--- src/rtl/serial_adder.sv ---
// serial_adder: multi-cycle adder/subtractor that processes BPC bits per clock
// through a ripple of full-adder slices, finishing in WIDTH/BPC RUN cycles.
module serial_adder #(
  parameter int WIDTH = 8,
  parameter int BPC   = 1
) (
  input  logic             clk,
  input  logic             rst_n,
  input  logic             start,
  input  logic             sub,
  input  logic [WIDTH-1:0] a,
  input  logic [WIDTH-1:0] b,
  output logic             busy,
  output logic             done,
  output logic [WIDTH-1:0] sum,
  output logic             cout,
  output logic             ovf
);

  localparam int N  = WIDTH / BPC;
  localparam int CW = (N > 1) ? $clog2(N) : 1;

  if (WIDTH < 2) begin : g_bad_width
    $error("serial_adder: WIDTH must be at least 2");
  end
  if (BPC < 1 || BPC > WIDTH) begin : g_bad_bpc
    $error("serial_adder: BPC must be between 1 and WIDTH");
  end
  if ((WIDTH % BPC) != 0) begin : g_bad_div
    $error("serial_adder: WIDTH must be divisible by BPC");
  end

  typedef enum logic [1:0] {
    S_IDLE,
    S_RUN,
    S_DONE
  } state_t;

  state_t           r_state;
  logic [WIDTH-1:0] r_a;
  logic [WIDTH-1:0] r_b;
  logic [WIDTH-1:0] r_ps;
  logic [WIDTH-1:0] r_sum;
  logic             r_c;
  logic             r_cout;
  logic             r_ovf;
  logic             r_busy;
  logic             r_done;
  logic [CW-1:0]    r_cnt;

  logic [BPC-1:0]   w_sbits;
  logic [BPC:0]     w_cy;
  logic [WIDTH-1:0] w_ps_next;
  logic             w_last;

  // Ripple of BPC full-adder cells over the low bits of A and B, plus the
  // partial sum with the new result bits entering at the MSB end.
  always_comb begin
    w_sbits = '0;
    w_cy    = '0;
    w_cy[0] = r_c;
    for (int unsigned i = 0; i < BPC; i++) begin
      w_sbits[i]  = r_a[i] ^ r_b[i] ^ w_cy[i];
      w_cy[i + 1] = (r_a[i] & r_b[i]) | (w_cy[i] & (r_a[i] ^ r_b[i]));
    end
    // Shift-based merge keeps this legal when BPC == WIDTH (no zero-width slice).
    w_ps_next = (r_ps >> BPC) | (WIDTH'(w_sbits) << (WIDTH - BPC));
    w_last    = (r_cnt == CW'(N - 1));
  end

  // Control FSM with datapath registers and registered status/result outputs.
  always_ff @(posedge clk) begin
    if (!rst_n) begin
      r_state <= S_IDLE;
      r_a     <= '0;
      r_b     <= '0;
      r_ps    <= '0;
      r_sum   <= '0;
      r_c     <= 1'b0;
      r_cout  <= 1'b0;
      r_ovf   <= 1'b0;
      r_busy  <= 1'b0;
      r_done  <= 1'b0;
      r_cnt   <= '0;
    end else begin
      case (r_state)
        S_RUN: begin
          r_a   <= r_a >> BPC;
          r_b   <= r_b >> BPC;
          r_c   <= w_cy[BPC];
          r_ps  <= w_ps_next;
          r_cnt <= r_cnt + 1'b1;
          if (w_last) begin
            r_sum   <= w_ps_next;
            r_cout  <= w_cy[BPC];
            r_ovf   <= w_cy[BPC] ^ w_cy[BPC-1];
            r_state <= S_DONE;
            r_busy  <= 1'b0;
            r_done  <= 1'b1;
          end
        end
        default: begin
          if (start) begin
            r_a     <= a;
            r_b     <= sub ? ~b : b;
            r_c     <= sub;
            r_ps    <= '0;
            r_cnt   <= '0;
            r_state <= S_RUN;
            r_busy  <= 1'b1;
            r_done  <= 1'b0;
          end else begin
            r_state <= S_IDLE;
            r_busy  <= 1'b0;
            r_done  <= 1'b0;
          end
        end
      endcase
    end
  end

  assign busy = r_busy;
  assign done = r_done;
  assign sum  = r_sum;
  assign cout = r_cout;
  assign ovf  = r_ovf;

endmodule
--- config.mk ---
export PLATFORM = ihp-sg13g2
export DESIGN_NAME = serial_adder
export DESIGN_NICKNAME = d
export VERILOG_FILES = /design/src/rtl/serial_adder.sv
export SDC_FILE = /design/constraint.sdc
export NUM_CORES = 1
export LEC_CHECK = 0
export BUFFER_PORTS_ARGS = -buffer_cell sg13g2_buf_2
export CORE_MARGIN = 25
export CORE_UTILIZATION = 40
export CTS_CLUSTER_DIAMETER = 100
export CTS_CLUSTER_SIZE = 8
export DETAILED_ROUTE_END_ITERATION = 8
export HOLD_SLACK_MARGIN = 0.06
export PLACE_DENSITY = 0.7
export REMOVE_ABC_BUFFERS = 1
export SLEW_MARGIN = 20
export SYNTH_ARGS = -nofsm -noshare
export SYNTH_HDL_FRONTEND = slang
export SYNTH_SLANG_ARGS = --single-unit
--- constraint.sdc ---
create_clock -name clk -period 1.72 [get_ports clk]
set_clock_uncertainty 0.05 [all_clocks]
set_input_delay 0.172 -clock clk [delete_from_list [all_inputs] [get_ports clk]]
set_output_delay 0.172 -clock clk [all_outputs]
set_load 0.01 [all_outputs]
# Word level (Yosys, flattened, before mapping)

Cells that the tools add are included.

Memory bits (writable): 0
Input bits: 20
Bits in registers: 42
Memory bits (read-only): 0
Memories kept: 0
Bits in latches: 0

Muxes and demuxes: 17
Bitwise operators: 9
Magnitude comparators: 0
Add/sub/neg operators: 1
$mul: 0
Reduce and logical (&&, ||, !) cells: 4
Shifts and indexed selects: 0
Equal/unequal tests: 3
Divide/modulo/power cells: 0

Operators with widths:

| kind                                                             | number |
|---|---|
| 7-bit two-way mux                                                | 4 |
| 8-bit two-way mux                                                | 3 |
| 8-bit inverter                                                   | 1 |
| 7-bit by 8-bit OR with 8-bit output                              | 1 |
| 1-bit two-way mux                                                | 6 |
| 3-bit two-way mux                                                | 2 |
| 2-bit two-way mux                                                | 2 |
| 2-bit AND reduction                                              | 2 |
| 3-bit by 1-bit adder with 3-bit output (second input constant)   | 1 |
| 3-bit == test (second input constant)                            | 1 |
| 1-bit bitwise XOR                                                | 3 |
| 1-bit AND                                                        | 2 |
| 2-bit by 1-bit == test with 1-bit output (second input constant) | 1 |
| 2-bit != test (second input constant)                            | 1 |
| 2-bit nonzero test                                               | 1 |
| 2-bit OR reduction                                               | 1 |
| 1-bit inverter                                                   | 1 |
| 1-bit OR                                                         | 1 |

# Depth between registers and ports, before layout

Gate-level depths: netlist of the first run.

Depth after elaboration: 4
Mapped depth: 6

# Worst setup path before layout of the first run

Ideal clock, no wire load.

Path type: flip-flop to flip-flop
From: register r_state[0]
To: register r_b[5]
Arrival time: 724 ps
Required time: 1540 ps
Library setup time: 130 ps
Period minus slack after synthesis: 903 ps
Setup slack: 817 ps
Stages on the path, launching flop included: 6
Cells stage by stage: dfrbpq_1 nor2b_2 buf_2 buf_4 nand3_1 o21ai_1

Word-level cells in the longest chain between the ends: 2

RTL lines:

| what                                                    | line | RTL |
|---|---|---|
| start, declared                                         | 39   | `state_t r_state;` |
| start signal, assigned                                  | 74   | `r_state <= S_IDLE;` |
| start signal, assigned                                  | 97   | `r_state <= S_DONE;` |
| start signal, assigned                                  | 109  | `r_state <= S_RUN;` |
| 2-bit by 1-bit == test with 1-bit output (*)            | 86   | `case (r_state)` |
| 7-bit two-way mux or 2-bit nonzero test (tied branches) | --   |  |
| end signal, assigned                                    | 89   | `r_b <= r_b >> BPC;` |
| end signal, assigned                                    | 105  | `r_b <= sub ? ~b : b;` |
| end, declared                                           | 41   | `logic [WIDTH-1:0] r_b;` |

Mark *: on every way between the ends. The rest lies on a longest branch, timed or not.
A chain may end at the register's enable or synchronous reset.

# Final worst setup path of the first run

From: register r_cnt[0]
To: register r_sum[6], in the netlist sum[6]

Word-level cells in the longest chain between the ends: 2

RTL lines:

| what                          | line | RTL |
|---|---|---|
| start, declared               | 49   | `logic [CW-1:0] r_cnt;` |
| start signal, assigned        | 92   | `r_cnt <= r_cnt + 1'b1;` |
| 3-bit == test                 | 68   | `w_last = (r_cnt == CW'(N - 1));` |
| 2-bit AND reduction (no line) | --   |  |
| end signal, assigned          | 94   | `r_sum <= w_ps_next;` |
| end, declared                 | 43   | `logic [WIDTH-1:0] r_sum;` |

Every way passes these cells.

==> results of run 1 <==
-- path summary, 6_finish.rpt --
| path | from | end | slack (ps) |
|---|---|---|---|
| min reg2reg | sum[3] | sum[3] | 230 |
| max reg2reg | r_cnt[0] | sum[6] | 620 |
| min | a[7] | r_a[7] | 100 |
| max | r_cnt[0] | sum[6] | 620 |
-- power by group --
group | internal (mW) | switching [mW] | total (mW)
registers | 1.30 | 0.0166 | 1.32
logic | 0.0599 | 0.0754 | 0.135
clock network | 0.191 | 0.197 | 0.389
total | 1.55 | 0.289 | 1.84
-- routing by layer --
metal   track usage  routed length (µm)
Metal2        0.104                3030
Metal5            0                   0
Metal4            0                  37
Metal3       0.0689                2790
-- stage by stage --
step	hold slack, ps	worst slack (ps)	instance area (µm²)
2_1_floorplan	209	516	3710
3_3_place_gp	224	662	4100
3_5_place_dp	226	619	4100
4_1_cts	86.9	609	4230
5_1_grt	84.2	503	4230
6_report	96.9	623	4230
-- layout make-up --
cell class              instances  area share
repair buffers                 47      0.0939
inverters                       9      0.0116
multi-input cells             146       0.332
tie cells                      40      0.0686
clock buffers                   9      0.0309
flip-flops and latches         40       0.463
-- worst max-delay path: stages (launching register included) --
cell and delay, ps:
dfrbpq_1 230, and3_1 160, and2_1 170, nand2_2 90
buf_1 150, o21ai_1 110
-- flip-flops by register name, summed over array words and instances (netlist names) --
name and count:
r_b 8, r_state 2, done 1, r_cnt 3
r_ps 7, sum 8, cout 1, r_a 8
ovf 1, r_c 1
-- kinds of logic (layout without fill, tap and decap cells) --
| logic type | Yosys count | after routing | share of synthesized area |
|---|---|---|---|
| flops | 40 | 40 | 0.556 |
| xor+xnor | 11 | 11 | 0.0453 |
| buf+inv | 20 | 65 | 0.0432 |
| simple gates | 87 | 87 | 0.205 |
| compound gates | 39 | 39 | 0.102 |
| mux | 9 | 9 | 0.0463 |
| other cells | 1 | 40 | 0.00206 |
-- layout by cell type, fill, tap and decap left out, types with 8 or more instances in the layout --
cell type  Yosys  routed
o21ai_1       26      26
inv_1          9       9
nor3_1        14      14
buf_2          5      31
mux2_1         9       9
a21oi_1       11      11
nor2_1        27      27
nand2_1       22      22
buf_4          2       9
tiehi          1      40
nand3_1        8       8
buf_1          4      16
xnor2_1       10      10
dfrbpq_1      40      40
==> flow_summary.toml, run 1 <==
[logic_synthesis]
yosysTopAreaCell = "dfrbpq_1"
ys_types = 24
mappedNetlistArea_mm2 = 0.00353
synth_top_area_frac = 0.556
ys_ff_latch = 40
synthFlopType = "dfrbpq_1"
ys_top_cells_by_count = "dfrbpq_1 (40), nor2_1 (27), o21ai_1 (26), nand2_1 (22), nor3_1 (14)"
ys_seq_area_frac = 0.556
yosys_warnings = 1
syn_inst = 207
syn_avg_cell_area_um2 = 17.0
yosysMostFrequentCell = "dfrbpq_1"
synthTopCellsByArea = "dfrbpq_1 (56%), o21ai_1 (6.7%), nor2_1 (5.6%)"

[floorplanning]
die_area_mm2 = 0.0207
die_width_um = 144
die_y_um = 144
ios = 32
core_region_area_mm2 = 0.00845
n_tap_cell = 0
rows = 24
initial_core_util = 0.417

[global_route]
track_usage = 0.0423
grt_pass1_wl_um = 9370
grt.overflow.total = 0
grt_max_degree = 9
antenna_found_initial = 0
grt_pass1_vias = 1562

[detailed_routing]
drtPass1Iterations = 4
first_iter_violations = 54
vias = 1483
drc = 0
ant_nets = 0
vias_per_cell = 5.10
wirelength_um = 5860
wl_per_cell_um = 20.1

[cts]
clk_path_buf_depth = 2
ctsResizeCount = 0
cts_setup_buffers = 0
cts_tree = "built"
insertion_delay_ps = 230
hold_buffers = 0
cts_root_buf = "buf_4"
path_clk_slew_ps = 40
clock_sinks = 40
numCtsBuffers = 9
cts_max_level = 3

[timing]
period_share = 0.638
grt_setup_unrepaired = "no"
slew_headroom = 0.908
tns_ps = 0
clock.fmax_ghz = 0.912
worst_slew_pin_slew_ps = 232
fin_crit_ps = 1100
setup_viol = 0
slew_violations = 0
drv_fanout = 0
hold_viol = 0

[setup_path]
cp-start-kind = "flip-flop"
r2r_cells = 5
critPathKind = "reg2reg"
end_kind = "flip-flop"
crit_required_ps = 1760
path_max_fanout = 8
critPathArrivalTime_ps = 1140

[run_status]
status = "finished clean"

[layout]
area_delta_synth_final_pct = 20.1
final-seq-area_mm2 = 0.00196
diodes = 0
multiInputGateArea_mm2 = 0.00141
drive_gt1_frac = 0.151
instances_no_fill = 291
final_core_util = 0.501
finalNetCount = 313
fillerInstances = 515

[worst_hold_path]
hold_depth = 3
hold_path_class = "in2reg"

[place]
dp_hpwl_um = 4650
io_buffers = 31
placedCellCount = 282
gp_congestion = 0.475

[job]
cap_violations = 0

[pwr]
p_total_mw = 1.84
pwr_density_cell_mw_per_mm2 = 435
ir_drop_v = 0.00435
leakage_nw = 276
No activity file was read; power rests on OpenSTA's default activity.
==> run 2, diff against run 1 <==
Settings changed: ABC_AREA from default to 1.
Clock period 1.72 ns to 1.1 ns, I/O delays scaled along.
==> flow_summary.toml, run 2 <==
[logic_synthesis]
yosysTopAreaCell = "dfrbpq_1"
synth_comb_area_leader = "simple AND/OR/NAND/NOR gates"
yosysMostFrequentCell = "nor2_1"
synthTopCellsByArea = "dfrbpq_1 (57%), nor2_1 (9.1%), nand2_1 (6.6%)"
ys_seq_area_frac = 0.573
ys_top_cells_by_count = "nor2_1 (43), dfrbpq_1 (40), nand2_1 (31), inv_1 (21)"
mappedNetlistArea_mm2 = 0.00342
ys_types = 20
synthFlopType = "dfrbpq_1"
synth_top_area_frac = 0.573
synth-simple-area-share = 0.211
yosys_warnings = 1
syn_avg_cell_area_um2 = 16.0
syn_inst = 214
synth_compound_area_frac = 0.112
ys_ff_latch = 40
synth_xor_area_frac = 0.0382
muxShareOfSynthArea = 0

[place]
gp_congestion = 0.481
postPlaceCellArea_mm2 = 0.00404
dp_hpwl_um = 4620
io_buffers = 31
dp_slack_ps = -50.0
placedCellCount = 294

[worst_hold_path]
hold_depth = 5
min_from = "b[4]"
min_to = "r_b[4]"
hold_path_class = "in2reg"

[layout]
finalNetCount = 339
stdcell_area_mm2 = 0.00439
drive_gt1_frac = 0.183
final_core_util = 0.528
final_cell_mix = "nor2_1 (43), tiehi (40), dfrbpq_1 (39)"
diodes = 0
final_common_cell = "nor2_1"
area_delta_synth_final_pct = 28.4
instances_no_fill = 317

[floorplanning]
die_area_mm2 = 0.0203
ios = 32
initial_core_util = 0.411
core_region_area_mm2 = 0.00832
die_y_um = 142
rows = 24
die_width_um = 142
n_tap_cell = 0

[global_route]
antenna_found_initial = 0
grt_max_degree = 9
grt_pass1_vias = 1607
grt_pass1_wl_um = 9820
grt.overflow.total = 0
track_usage = 0.0445

[timing]
setup_viol = 0
fin_ws_ps = 67.4
hold_viol = 0
slew_violations = 0
worst_slew_pin_slew_ps = 145
fin_crit_ps = 1030
drv_fanout = 0
grt_setup_unrepaired = "no"
period_share = 0.939
clock.fmax_ghz = 0.968
slew_headroom = 0.942

[setup_path]
cp-start-kind = "input port"
reg2reg_slack_ps = 80
critical-path-top-delay-family = "buffers and inverters"
path_max_fanout = 7
r2r_cells = 8
crit_required_ps = 1150
critPathKind = "in2reg"
path_buf_inv = 4
slowest_delay_ps = 340
r2r_end = "sum[1]"
critPathArrivalTime_ps = 1080
end_kind = "flip-flop"
reg2reg_from = "r_state[0]"
worstPathCellList = "dlygate4sd3_1 -> buf_2 -> inv_1 -> nor2_2 -> buf_1 -> a22oi_1 -> a21oi_1"
cpMaxStageDelayCell = "dlygate4sd3_1"

[pwr]
pwr-share-comb = 0.077
p_sw_uw = 443
switching_share = 0.155
ir_drop_v = 0.00717
pwr_density_cell_mw_per_mm2 = 652
seq_power_share = 0.712
leakage_nw = 261
pwr-share-clk = 0.210
p_total_mw = 2.86
p_int_mw = 2.42

[detailed_routing]
vias = 1528
drtPass1Iterations = 4
wl_per_cell_um = 19.0
drc = 0
first_iter_violations = 87
wl_metal2_um = 3600
wl_metal4_um = 52
vias_per_cell = 4.82
wirelength_um = 6030
wl_metal3_um = 2370
ant_nets = 0

[job]
cap_violations = 0

[cts]
clk_path_buf_depth = 2
path_clk_slew_ps = 40
clock_sinks = 40
cts_max_level = 3
insertion_delay_ps = 220
cts_tree = "built"
numCtsBuffers = 9
cts_root_buf = "buf_4"

[run_status]
status = "finished clean"
[run 2: changes by cell type in the layout (fill, tap and decap cells not counted), sizes merged, moves of 4 or more]
cell	previous run	this run
inv	9	26
o21ai	26	10
nand3	8	2
and2	4	0
a22oi	1	14
nor3	14	10
mux2	9	0
dlygate4sd3	0	11
nand2	24	33
nor2	27	47
[run 2: worst max-delay path by stage]
stage	start	end	slack, ps	cells past startpoint
after floorplan	r_state[0]	r_b[0]	-90	7
after global placement	r_state[0]	r_a[5]	0.4	6
after detailed placement	r_state[0]	r_a[4]	-50	6
after CTS	r_state[0]	r_b[6]	20	8
after global routing	r_state[0]	sum[7]	6	8
final	start	r_a[4]	70	7
[run 2: metal layers]
metal | vias up | track usage | share of wire
Metal3 | 9 | 0.0621 | 0.39
Metal5 | - | 0 | 0
Metal1 | 882 | - | -
Metal2 | 637 | 0.124 | 0.60
Metal4 | 0 | 0 | 0.0086
[run 2: power by group through the flow]
stage          Clock, mW  Combinational [mW]  Sequential, mW
2_1_floorplan          0               0.116            2.06
3_3_place_gp           0               0.185            2.06
3_5_place_dp           0               0.189            2.06
4_1_cts            0.626               0.213            2.04
5_1_grt            0.685               0.251            2.04
6_report           0.602               0.221            2.04
[run 2: cell type report]
class	instances	area, µm²
clock buffer	9	131
fill	493	3930
inverter	26	158
multi-input combinational	141	1230
sequential	40	1960
tie	40	290
timing repair buffer	61	615
[run 2: cells by family after synthesis]
family / count (synthesis)
xor gates and xnor gates: 9
DFF: 40
AOI/OAI and AO/OA: 39
buffers and inverters: 32
and+or+nand+nor: 93
other: 1
[run 2: stage by stage]
step | hold WS [ps] | TNS [ps]
floorplan | 131 | -707
global placement | 232 | 0
detailed placement | 240 | -242
CTS | 70.2 | 0
global route | 147 | 0
finish | 158 | 0
[run 2: worst min-delay path: cells and delay by family]
kind | cells | cell delay (ps)
xor gates and xnor gates | 1 | 70
buffers and inverters | 1 | 50
and+or+nand+nor | 3 | 170
[run 2: timing repair]
item,4_1_cts,5_1_grt
gates resized for setup,2,6
hold buffers,10,1
pin swaps,0,1
endpoints found under the setup margin,7,13
gates cloned,0,0
setup buffers,0,3
hold endpoints to repair,10,1
==> run 3, diff against run 2 <==
Settings changed: CTS_CLUSTER_DIAMETER 100 to default, CTS_CLUSTER_SIZE 8 to 6, REMOVE_ABC_BUFFERS 1 to default.
==> flow_summary.toml, run 3 (synthesis gave the netlist of run 2 again) <==
[setup_path]
reg2reg_from = "r_cnt[0]"
slowest_delay_ps = 350
r2r_cells = 7
crit_end = "r_a[6]"
end_kind = "flip-flop"
startpoint = "start"
critPathKind = "in2reg"
critical-path-top-delay-family = "buffers and inverters"
cpMaxStageDelayCell = "dlygate4sd3_1"
crit_required_ps = 1150
critPathArrivalTime_ps = 1080
reg2reg_slack_ps = 100
worstPathCellList = "dlygate4sd3_1 -> buf_2 -> inv_1 -> nor2_2 -> buf_1 -> nand2_1 -> a21oi_1"
cp-start-kind = "input port"
path_max_fanout = 7
path_buf_inv = 4
r2r_end = "sum[0]"
path_depth = 7

[timing]
period_share = 0.933
setup_viol = 0
clock.fmax_ghz = 0.974
hold_viol = 0
slew_headroom = 0.939
holdWs_ps = 149
fin_crit_ps = 1030
drv_fanout = 0
grt_setup_unrepaired = "no"
tns_ps = 0
slew_violations = 0
worst_slew_pin_slew_ps = 152

[detailed_routing]
vias_per_cell = 4.92
wl_metal3_um = 2510
wirelength_um = 5910
first_iter_violations = 94
vias = 1551
wl_per_cell_um = 18.8
wl_metal2_um = 3330
drtPass1Iterations = 4
wl_metal4_um = 71
ant_nets = 0
drc = 0

[floorplanning]
die_width_um = 142
initial_core_util = 0.411
n_tap_cell = 0
die_y_um = 142
core_region_area_mm2 = 0.00832
ios = 32
rows = 24
die_area_mm2 = 0.0203

[cts]
cts_root_buf = "buf_4"
insertion_delay_ps = 220
clk_path_buf_depth = 2
cts_tree = "built"
clock_sinks = 40
numCtsBuffers = 9
path_clk_slew_ps = 40
cts_max_level = 3

[global_route]
grt_pass1_wl_um = 9410
antenna_found_initial = 0
track_usage = 0.0426
grt.overflow.total = 0
grt_max_degree = 9
grt_pass1_vias = 1593

[layout]
multiInputGateArea_mm2 = 0.00123
fillerInstances = 489
drive_gt1_frac = 0.175
final_cell_mix = "nor2_1 (43), dfrbpq_1 (40), tiehi (40)"
area_delta_synth_final_pct = 27.7
final_common_cell = "nor2_1"
final-seq-area_mm2 = 0.00196
diodes = 0
finalNetCount = 337

[place]
io_buffers = 31
dp_hpwl_um = 4540
gp_congestion = 0.488

[pwr]
pwr_density_cell_mw_per_mm2 = 655
ir_drop_v = 0.00776
p_total_mw = 2.86
leakage_nw = 265

[run_status]
status = "finished clean"

[worst_hold_path]
hold_path_class = "in2reg"

[job]
cap_violations = 0
run 3: cell types whose count changed in the layout (fill, tap and decap cells not counted), sizes merged:
cell  previous run  this run
buf             59        57
run 3: worst min-delay path by stage:
stage	from	endpoint	depth (start not counted)
CTS	b[2]	r_b[2]	5
finish	b[3]	r_b[3]	5
floorplan	start	r_b[7]	1
detailed placement	a[0]	r_a[0]	3
global route	b[1]	r_b[1]	5
global placement	r_ps[1]	sum[0]	2
run 3: what timing repair did:
action / in CTS / in global routing
setup buffers: 0 / 3
endpoints found under the setup margin: 0 / 11
gates resized for setup: 0 / 1
hold buffers: 11 / 0
endpoints found under the hold margin: 11 / 0
run 3: layout make-up:
type	instances	area share
tie cells	40	0.0665
repair buffers	59	0.137
clock buffers	9	0.0299
inverters	26	0.0353
multi-input cells	141	0.283
flip-flops and latches	40	0.449
run 3: worst min-delay path: stages:
cell and delay (ps):
buf_2 50, xnor2_1 60, nor2_1 30, nor3_1 80
nor2_1 40
run 3: metrics by stage:
stage / instances / worst slack, ps / cell area (µm²) / util
after floorplan: 253 / 211 / 3700 / -
after global placement: 292 / 111 / 4030 / 0.485
after detailed placement: 292 / 50.8 / 4030 / 0.485
after CTS: 312 / 44.9 / 4340 / 0.522
after global routing: 315 / 1.01 / 4370 / 0.525
final: 315 / 73.7 / 4370 / 0.525
run 3: layer usage:
layer	vias up	share of wire	global-route usage
Metal1	880	-	-
Metal2	661	0.56	0.112
Metal3	10	0.42	0.0642
Metal4	0	0.012	0
Metal5	-	0	0
run 3: power by group:
group | total, mW | internal (mW) | switching (mW)
logic | 0.219 | 0.0961 | 0.123
clock network | 0.604 | 0.299 | 0.304
registers | 2.04 | 2.02 | 0.0155
